==> config.mk <==
export PLATFORM = ihp-sg13g2
export DESIGN_NAME = fetch_sequencer
export DESIGN_NICKNAME = d
export VERILOG_FILES = /design/src/rtl/fetch_sequencer.sv
export SDC_FILE = /design/constraint.sdc
export NUM_CORES = 1
export LEC_CHECK = 0
export ABC_CLOCK_PERIOD_IN_PS = 3450
export BUFFER_PORTS_ARGS = -buffer_cell sg13g2_buf_2
export CORE_UTILIZATION = 55
export DETAILED_ROUTE_END_ITERATION = 10
export MAX_ROUTING_LAYER = Metal4
export PLACE_DENSITY = 0.86
export SKIP_CTS_REPAIR_TIMING = 1
export SYNTH_ARGS = -nofsm -noshare
export SYNTH_HDL_FRONTEND = slang
export SYNTH_SLANG_ARGS = --single-unit
==> constraint.sdc <==
create_clock -name clk -period 3.45 [get_ports clk]
set_clock_uncertainty 0.1 [all_clocks]
set_input_delay 0 -clock clk [delete_from_list [all_inputs] [get_ports clk]]
set_output_delay 0 -clock clk [all_outputs]
set_load 0.05 [all_outputs]
==> src/rtl/fetch_sequencer.sv <==
// Instruction fetch sequencer: IDLE/FETCH/HALT control of pc and the single ir slot to decode.
// One cycle from pc=A to ir=mem[A]; ir holds under ir_ready=0 and redirect flushes it.
module fetch_sequencer #(
    parameter logic [7:0] RESET_PC    = 8'h00,
    parameter logic [4:0] HALT_OPCODE = 5'b11111
) (
    input  logic        clk,
    input  logic        rst_n,
    input  logic        run,
    input  logic        redirect,
    input  logic [7:0]  redirect_addr,
    output logic [7:0]  pc,
    input  logic [18:0] instr_in,
    output logic [18:0] ir,
    output logic [7:0]  ir_pc,
    output logic        ir_valid,
    input  logic        ir_ready,
    output logic        halted
);

    typedef enum logic [1:0] {
        IDLE  = 2'b00,
        FETCH = 2'b01,
        HALT  = 2'b10
    } state_t;

    state_t      state_q, state_d;
    logic [7:0]  pc_q, pc_d;
    logic [18:0] ir_q, ir_d;
    logic [7:0]  ir_pc_q, ir_pc_d;
    logic        ir_valid_q, ir_valid_d;
    logic        halted_q, halted_d;
    logic        slot_free;
    logic        is_halt;

    assign slot_free = !ir_valid_q || ir_ready;
    assign is_halt   = (instr_in[18:14] == HALT_OPCODE);

    always_comb begin
        state_d    = state_q;
        pc_d       = pc_q;
        ir_d       = ir_q;
        ir_pc_d    = ir_pc_q;
        // An accepted word leaves the slot; a stalled one stays put.
        ir_valid_d = ir_valid_q && !ir_ready;

        case (state_q)
            IDLE: begin
                if (redirect) begin
                    pc_d = redirect_addr;
                end else if (run) begin
                    state_d = FETCH;
                end
            end
            FETCH: begin
                if (redirect) begin
                    pc_d       = redirect_addr;
                    ir_valid_d = 1'b0;
                end else if (slot_free) begin
                    ir_d       = instr_in;
                    ir_pc_d    = pc_q;
                    ir_valid_d = 1'b1;
                    if (is_halt) begin
                        state_d = HALT;
                    end else begin
                        pc_d = pc_q + 8'd1;
                    end
                end
            end
            HALT: begin
                if (redirect) begin
                    pc_d       = redirect_addr;
                    ir_valid_d = 1'b0;
                    state_d    = FETCH;
                end else if (run) begin
                    pc_d    = pc_q + 8'd1;
                    state_d = FETCH;
                end
            end
            default: begin
                state_d    = IDLE;
                ir_valid_d = 1'b0;
            end
        endcase

        halted_d = (state_d == HALT);
    end

    always_ff @(posedge clk) begin
        if (!rst_n) begin
            state_q    <= IDLE;
            pc_q       <= RESET_PC;
            ir_q       <= '0;
            ir_pc_q    <= '0;
            ir_valid_q <= 1'b0;
            halted_q   <= 1'b0;
        end else begin
            state_q    <= state_d;
            pc_q       <= pc_d;
            ir_q       <= ir_d;
            ir_pc_q    <= ir_pc_d;
            ir_valid_q <= ir_valid_d;
            halted_q   <= halted_d;
        end
    end

    assign pc       = pc_q;
    assign ir       = ir_q;
    assign ir_pc    = ir_pc_q;
    assign ir_valid = ir_valid_q;
    assign halted   = halted_q;

endmodule
==> metrics, run 1 <==
status complete, no violations; multi-input logic area 1453 um2; fill count 225; row cnt 20; Inserted Clock Buffers 9; Worst EP required 3.44 ns; Pwr per Cell Area 190.0 nW/um2; Final Max Tran Viols 0; R2R setup slack 1.95 ns; Tightest Hold Check Type primary input to register; switch share 19.05%; Clock Latency Late Sink 0.22 ns; top-area cell type share of the netlist area 52.37%; post-synthesis cell type count 29; Simple-Gate Fraction of Synth Area 24.09%; first-pass GRT wire length 11,170 um; critical path peak fanout 8; Yosys top cell by area dfrbpq_1; All-Layer GR Usage 10.27%; endpoint of the worst hold path pc[7]; Root Driver buf_4; Compound-Gate Fraction of Synth Area 16.28%; die height 115.4 um; initial DRC count 77; PortBufs 68; design area 5040 um2; 1st-pass router iterations 4; R2R cell count 7; routed len/inst 21.68 um; Crit. End Element register; CTS sink count 38; max-fanout violation count 0; Pleak 100.8 nW; Core Area 6024 um2; # IOs 69; Placer Congestion 0.6439; Final Hold Vio Count 0; Mapped Area 3554 um2; period utilization 43.48%; CP arrival 1.49 ns; largest net degree at the start of global routing 9; Remaining DRCs 0; Die Wd 115.4 um; synth top area cells dfrbpq_1 (52%), a21oi_1 (9.7%), nand2b_1 (7.7%); FMAX 666.6 MHz; Rel. slew slack 92.07%; CTS clock-pin slew for the worst setup and hold paths 0.04 ns; NetSw 182.4 uW; clock share of power 20.4%; Setup Viol. Count Final 0; Die ar. 13,310 um2; fraction of synthesized cell area in xor and xnor cells 0%; Routed Antenna Nets 0; Syn-to-layout area delta 41.81%; HP Start run; Yosys reg bits 38; r2r endpoint ir[4]; Antenna Diode Count 0; register area 1862 um2; initial core utilization 59.01%; sequential share of power 65.6%; drt total wl 8001 um; initial antenna violation count 0; Longest Clk Path Bufs 2; number of vias per cell 5.247; FF-to-FF Start state_q[0]; crit path launch type register; Slew @ Worst Pin 0.1988 ns; DP Area 4376 um2; vias in the first global route 1,834; Ys Warns 1; Synth Area per Inst 16.53 um2; critical path type register to register; DR vias 1,936; Mapped Cells 215; htree depth 3; mux contribution to synthesized area 0.5105%; TNS Setup 0 ns; share of layout cells above drive strength 1 21.95%; CTS tree done; largest family of logic cells by synthesized area simple AND/OR/NAND/NOR gates; Int Pwr 775.3 uW; post-detail-place hpwl 5684 um; RSZ-0062 raised after global routing false; post-synthesis sequential area ratio 52.37%; final net count 401; tap cells 0; Cells on Worst Hold Path 5; gr ovfl total 0; Comb pwr share 14.0%; post-layout min period 1.500 ns; VDD IR max 1.990 mV; maxcap violations 0
==> per-stage QoR <==
stage | instances | hold slack (ns) | util [%] | setup slack (ns) | total power [mW]
after floorplan | 252 | -0.04128 | - | 2.094 | 0.7138
after global placement | 326 | 0.07205 | 72.65 | 2.073 | 0.7425
after detailed placement | 326 | 0.08009 | 72.65 | 2.019 | 0.7448
after CTS | 337 | -0.1550 | 75.00 | 1.985 | 0.9364
after global routing | 369 | 0.1153 | 83.67 | 1.822 | 0.9908
final | 369 | 0.1060 | 83.67 | 1.950 | 0.9579
==> state kept, by name (all words and copies together) (netlist names) <==
register / cells
pc: 8
ir: 19
ir_valid: 1
ir_pc: 8
state_q: 2
==> layout make-up <==
cell class | count | area share [%]
clock buffers | 9 | 2.592
multi-input cells | 158 | 28.83
repair buffers | 118 | 25.20
flip-flops and latches | 38 | 36.93
tie cells | 38 | 5.472
inverters | 6 | 0.7559
clock inverters | 2 | 0.2160
==> placed cells by master, fill, tap and decap left out, drive strengths merged <==
cell type | synthesis | layout
buf | 12 | 95
a21oi | 40 | 40
dfrbpq | 38 | 38
tiehi | 1 | 38
nand2 | 37 | 37
dlygate4sd3 | 0 | 32
nand2b | 30 | 30
o21ai | 10 | 10
nor2 | 9 | 9
inv | 6 | 8
a21o | 7 | 7
nand4 | 4 | 4
nand3b | 4 | 4
and2 | 2 | 2
nand3 | 2 | 2
and3 | 2 | 2
nor2b | 2 | 2
nor3 | 2 | 2
or2 | 1 | 1
and4 | 1 | 1
a221oi | 1 | 1
nor4 | 1 | 1
a22oi | 1 | 1
mux2 | 1 | 1
or3 | 1 | 1
==> logic make-up (layout without fill, tap and decap cells) <==
family	after synthesis	after routing
buf+inv	18	135
simple gates	98	98
mux	1	1
compound gates	59	59
flops	38	38
other cells	1	38
==> worst max path at each step <==
stage,endpoint,start
final,ir[4],state_q[0]
after global routing,ir[4],state_q[0]
after CTS,ir[4],state_q[0]
after detailed placement,ir[6],state_q[0]
after global placement,ir[4],state_q[0]
after floorplan,pc[7],pc[0]
==> synth_stat cells, drive strengths merged <==
library cell	count
or3	1
nand2b	30
a221oi	1
a21o	7
buf	12
and3	2
inv	6
nor2	9
a22oi	1
nand3	2
dfrbpq	38
a21oi	40
nor2b	2
o21ai	10
or2	1
nand4	4
and4	1
tiehi	1
nor4	1
nor3	2
mux2	1
and2	2
nand3b	4
nand2	37
==> critical path, stage by stage (launching register included) <==
cell and delay [ns]:
dfrbpq_1 0.28, inv_4 0.05, nor4_2 0.21, buf_1 0.19
buf_1 0.15, buf_1 0.17, nand2_1 0.11, a21oi_1 0.09
==> power by group through the flow <==
stage	clock network [mW]	logic, mW	registers (mW)
2_1_floorplan	0	0.0532	0.661
3_3_place_gp	0	0.108	0.634
3_5_place_dp	0	0.110	0.635
4_1_cts	0.198	0.110	0.628
5_1_grt	0.218	0.144	0.629
6_report	0.195	0.134	0.629
==> routing by layer <==
metal / share of wire [%] / up-vias / GRT usage [%] / wire [um]
Metal5: 0 / - / - / 0
Metal4: 2.1 / 0 / 0 / 165
Metal2: 56 / 869 / 18.70 / 4452
Metal1: - / 1022 / - / -
Metal3: 42 / 45 / 11.66 / 3383
Note: power is estimated with default switching activity, not from simulation.
==> run 2: changes to the inputs <==
--- a/config.mk
+++ b/config.mk
@@ -5,12 +5,12 @@
 export SDC_FILE = /design/constraint.sdc
 export NUM_CORES = 1
 export LEC_CHECK = 0
-export ABC_CLOCK_PERIOD_IN_PS = 3450
+export ABC_CLOCK_PERIOD_IN_PS = 1200
 export BUFFER_PORTS_ARGS = -buffer_cell sg13g2_buf_2
-export CORE_UTILIZATION = 55
+export CORE_UTILIZATION = 47
 export DETAILED_ROUTE_END_ITERATION = 10
 export MAX_ROUTING_LAYER = Metal4
-export PLACE_DENSITY = 0.86
+export PLACE_DENSITY = 0.78
 export SKIP_CTS_REPAIR_TIMING = 1
 export SYNTH_ARGS = -nofsm -noshare
 export SYNTH_HDL_FRONTEND = slang
==> constraint.sdc (replaced) <==
create_clock -name clk -period 1.2 [get_ports clk]
set_clock_uncertainty 0.1 [all_clocks]
set_input_delay 0 -clock clk [delete_from_list [all_inputs] [get_ports clk]]
set_output_delay 0 -clock clk [all_outputs]
set_load 0.05 [all_outputs]
==> run 2 against run 1 <==
  * Wire length shrank 0.80%
  * Hold slack worse by 0.058 ns
  * Non-clock buffer count is 21 higher
  * Critical path depth is the same
  * Register-to-register slack lost 1.9 ns
  * Sequential power rose to 2.9 times the previous value
  * Power grew to 3.0 times the previous value
  * First-iteration DRC count is 3.9% lower
  * Global-route usage is 1.1 points lower
  * Critical path type unchanged
  * Largest power group unchanged
==> metrics, run 2 (synthesis gave the netlist of run 1 again) <==
critical path peak fanout 6; RSZ-0062 raised after global routing true; DR vias 2,011; CTS clock-pin slew for the worst setup and hold paths 0.04 ns; maxcap violations 0; fin cells 395; HP Start instr_in[16]; placed insts 338; htree depth 3; share of layout cells above drive strength 1 27.85%; max layer used Metal4; VDD IR max 4.557 mV; row cnt 22; Routed Antenna Nets 0; drt total wl 7937 um; commonest cells after routing, fill and taps aside buf_2 (72), tiehi (38), a21oi_1 (36); Comb pwr share 15.3%; post-detail-place hpwl 5628 um; CTS tree done; Core Area 7185 um2; routed len/inst 20.09 um; Antenna Diode Count 0; Int Pwr 2.318 mW; Clock Latency Late Sink 0.22 ns; post-layout min period 1.158 ns; largest net degree at the start of global routing 9; die height 122.0 um; Metal3 WL 3473 um; CP arrival 1.15 ns; Final Hold Vio Count 0; clock share of power 22.0%; CTS sink count 38; gr ovfl total 0; sequential share of power 62.8%; FMAX 863.8 MHz; power after layout 2.873 mW; max-fanout violation count 0; Rel. slew slack 92.42%; Syn-to-layout area delta 52.42%; Worst EP required 1.20 ns; final net count 422; All-Layer GR Usage 9.183%; critical path type register to register; PortBufs 68; initial antenna violation count 0; Critical Path Source ir_valid; Metal2 wire length 4342 um; Remaining DRCs 0; Metal4 Routed Length 122 um; Placer Congestion 0.6292; status complete, no violations; Crit. End Element register; Pwr per Cell Area 530.3 nW/um2; Final Max Tran Viols 0; switch share 19.32%; initial core utilization 49.47%; FF-to-FF Start ir_valid; 1st-pass router iterations 4; Root Driver buf_4; # IOs 69; first-pass GRT wire length 10,810 um; fill count 334; crit path launch type register; vias in the first global route 1,820; Tightest Hold Check Type primary input to register; period utilization 96.47%; initial DRC count 74; commonest non-fill, non-tap cell in the layout buf_2; Die ar. 14,880 um2; Setup Viol. Count Final 0; Slew @ Worst Pin 0.1902 ns; Inserted Clock Buffers 9; Pleak 149.6 nW; NetSw 554.9 uW; Longest Clk Path Bufs 2; max FFs per register 19; Die Wd 122.0 um; tap cells 0; number of vias per cell 5.091
==> run 2: worst max-delay path, cell delays in order (launching register included) <==
cell	delay, ns
dfrbpq_2	0.20
nor2b_2	0.14
nor3_2	0.06
a221oi_1	0.12
buf_2	0.15
buf_1	0.10
o21ai_1	0.07
a21oi_1	0.08
==> run 2: through the flow <==
| step | instance area (um2) | TNS (ns) | hold slack (ns) | setup slack (ns) | util (%) |
|---|---|---|---|---|---|
| after floorplan | 3854 | -3.197 | -0.04128 | -0.1239 | - |
| after global placement | 4556 | 0 | 0.07518 | 0.06889 | 63.41 |
| after detailed placement | 4556 | 0 | 0.07863 | 0.03600 | 63.41 |
| after CTS | 4734 | 0 | -0.1624 | 0.01897 | 65.88 |
| after global routing | 5418 | -0.1110 | 0.06159 | -0.02455 | 75.40 |
| final | 5418 | 0 | 0.04818 | 0.04238 | 75.40 |
==> run 2: final timing paths <==
kind / cells after the start / end / slack, ns
hold reg to reg: 2 / ir[18] / 0.20
hold / removal: 6 / state_q[1] / 0.05
setup / recovery: 7 / pc[1] / 0.04
setup reg to reg: 7 / pc[1] / 0.04
==> run 2: cell type report <==
class                      count  area, um2  share of cell area [%]
sequential                    38       1874                   34.59
timing repair buffer         139       1559                   28.77
multi-input combinational    158       1493                   27.56
tie                           38      275.8                   5.090
clock buffer                  14      166.9                   3.081
inverter                       6      38.10                  0.7033
clock inverter                 2      10.89                  0.2009
==> run 2: power groups by stage <==
stage | clock network, mW | registers [mW] | logic [mW]
global placement | 0 | 1.82 | 0.343
finish | 0.631 | 1.80 | 0.439
floorplan | 0 | 1.90 | 0.156
detailed placement | 0 | 1.82 | 0.346
CTS | 0.645 | 1.80 | 0.348
global route | 0.704 | 1.81 | 0.470
==> run 2: routing by layer <==
layer,vias to the layer above,GRT usage [%]
Metal2,900,15.85
Metal5,-,-
Metal1,1076,-
Metal4,0,0
Metal3,35,11.11
==> run 3: changes to the inputs <==
--- a/config.mk
+++ b/config.mk
@@ -5,12 +5,14 @@
 export SDC_FILE = /design/constraint.sdc
 export NUM_CORES = 1
 export LEC_CHECK = 0
+export ABC_AREA = 1
 export ABC_CLOCK_PERIOD_IN_PS = 1200
 export BUFFER_PORTS_ARGS = -buffer_cell sg13g2_buf_2
-export CORE_UTILIZATION = 47
+export CORE_UTILIZATION = 46
 export DETAILED_ROUTE_END_ITERATION = 10
+export GPL_TIMING_DRIVEN = 0
 export MAX_ROUTING_LAYER = Metal4
-export PLACE_DENSITY = 0.78
+export PLACE_DENSITY = 0.77
 export SKIP_CTS_REPAIR_TIMING = 1
 export SYNTH_ARGS = -nofsm -noshare
 export SYNTH_HDL_FRONTEND = slang
==> run 3 against run 2 <==
  * The run now ends with negative setup slack unresolved
  * Non-clock buffer count increased by 3
  * Clock power shrank 11%
  * Wire length is 3.3% higher
  * Core utilization rose by 0.42 points
  * Global-route usage increased by 0.61 points
  * Sequential share of layout area down 0.60 points
  * Largest cell class unchanged
  * Sequential power grew 2%
  * Die area rose by 1.2%
==> metrics, run 3 <==
status complete, but fails checks; failing checks negative setup slack; CTS clock-pin slew for the worst setup and hold paths 0.04 ns; Final Max Tran Viols 0; synth top area cells dfrbpq_1 (53%), a21oi_1 (10%), o21ai_1 (9.0%); Metal4 Routed Length 141 um; Metal2 wire length 4680 um; synth cell count leaders a21oi_1 (40), dfrbpq_1 (38), o21ai_1 (35), inv_1 (34), nand2_1 (29); Rel. slew slack 92.93%; commonest cells after routing, fill and taps aside buf_2 (70), a21oi_1 (39), tiehi (38); post-synthesis cell type count 21; vias in the first global route 1,892; placed insts 341; design area 5509 um2; Clock Latency Late Sink 0.22 ns; RSZ-0062 raised after global routing true; Remaining DRCs 0; Primary FF master, synth dfrbpq_1; VDD IR max 5.890 mV; count leader, synth a21oi_1; crit path setup slack, layout -0.0003096 ns; fill count 325; Yosys reg bits 38; Slew @ Worst Pin 0.1772 ns; Die Wd 122.7 um; Core Area 7265 um2; Mapped Cells 226; Synth Area per Inst 15.65 um2; Longest Clk Path Bufs 2; Die ar. 15,050 um2; Syn-to-layout area delta 55.77%; Yosys top cell by area dfrbpq_1; Crit. End Element register; crit path launch type register; Tightest Hold Check Type primary input to register; # IOs 69; post-layout min period 1.200 ns; CTS sink count 38; CP arrival 1.19 ns; post-detail-place hpwl 5972 um; Pleak 156.5 nW; row cnt 22; fin cells 404; PortBufs 67; initial core utilization 48.68%; Placer Congestion 0.6506; largest net degree at the start of global routing 9; final net count 436; Ys Warns 1; All-Layer GR Usage 9.790%; initial antenna violation count 0; initial DRC count 62; top-area cell type share of the netlist area 52.64%; CTS tree done; Worst EP required 1.19 ns; max FFs per register 19; gr ovfl total 0; Root Driver buf_4; FMAX 833.1 MHz; Pwr per Cell Area 528.6 nW/um2; period utilization 100.0%; share of layout cells above drive strength 1 28.47%; DR vias 1,966; Routed Antenna Nets 0; Metal3 WL 3374 um; Antenna Diode Count 0; critical path peak fanout 8; Setup Viol. Count Final 1; Mapped Area 3536 um2; max-fanout violation count 0; number of vias per cell 4.866; first-pass GRT wire length 11,740 um; Final Hold Vio Count 0; DP Area 4492 um2; maxcap violations 0; post-synthesis sequential area ratio 52.64%; 1st-pass router iterations 4; commonest non-fill, non-tap cell in the layout buf_2; routed len/inst 20.29 um; critical path type register to register; drt total wl 8196 um; die height 122.7 um; multi-input logic area 1241 um2; tap cells 0; htree depth 3; register area 1872 um2; Inserted Clock Buffers 9
[run 3: changes by cell type after synthesis, sizes merged, moves of 5 or more]
cell and change:
nand2b -25, nand3 +5, inv +30, o21ai +25, a21o -7, nand2 -5
[run 3: cell type report]
cell class,instances,share of cell area (%)
sequential,38,33.99
tie,38,5.007
clock inverter,2,0.1976
timing repair buffer,130,27.40
clock buffer,9,2.372
multi-input combinational,139,22.53
buffer,12,4.743
inverter,36,3.755
[run 3: worst max-delay path: stages (launching register included)]
cell      delay, ns
dfrbpq_2       0.21
inv_4          0.04
nor2_2         0.08
nand2_2        0.09
nor2_2         0.09
buf_8          0.09
buf_16         0.07
buf_16         0.07
buf_16         0.06
o21ai_1        0.07
a21oi_1        0.09
[run 3: path summary, 6_finish.rpt]
path                                  from       end  slack (ns)  depth (start not counted)
worst max register to register  state_q[0]     ir[5]     -0.0003                         10
worst min-delay path              ir_ready  ir_valid       0.008                          5
worst min register to register       pc[5]     pc[5]        0.22                          2
worst max-delay path            state_q[0]     ir[5]     -0.0003                         10
[run 3: cell families (layout without fill, tap and decap cells)]
kind of cell	count (synthesis)	count (layout)	share of synthesized area [%]
other cells	1	38	0.2052
compound gates	76	76	19.65
flops	38	38	52.64
buf+inv	48	189	12.62
xor+xnor	1	1	0.4105
simple gates	62	62	14.47
[run 3: per-layer routing]
metal / vias to the layer above / track usage, % / part of all wire (%)
Metal1: 1077 / - / -
Metal2: 861 / 18.21 / 57
Metal3: 28 / 10.66 / 41
Metal4: 0 / 0.2150 / 1.7
Metal5: - / - / 0
[run 3: per-stage QoR]
step	total power, mW	setup TNS [ns]	util [%]	hold WS (ns)	setup WS, ns
after floorplan	2.119	0	-	-0.001281	0.03623
after global placement	2.239	0	60.74	0.06385	0.1010
after detailed placement	2.254	-9.116	61.84	0.06635	-0.3815
after CTS	2.812	-9.826	63.79	-0.1693	-0.4026
after global routing	3.019	-0.7688	75.82	0.02379	-0.05353
final	2.912	-0.0003096	75.82	0.008479	-0.0003096
[run 3: power by group]
part           total (mW)  switching (mW)  internal [mW]
Clock               0.561           0.281          0.280
Sequential           1.84          0.0307           1.81
Combinational       0.515           0.284          0.231
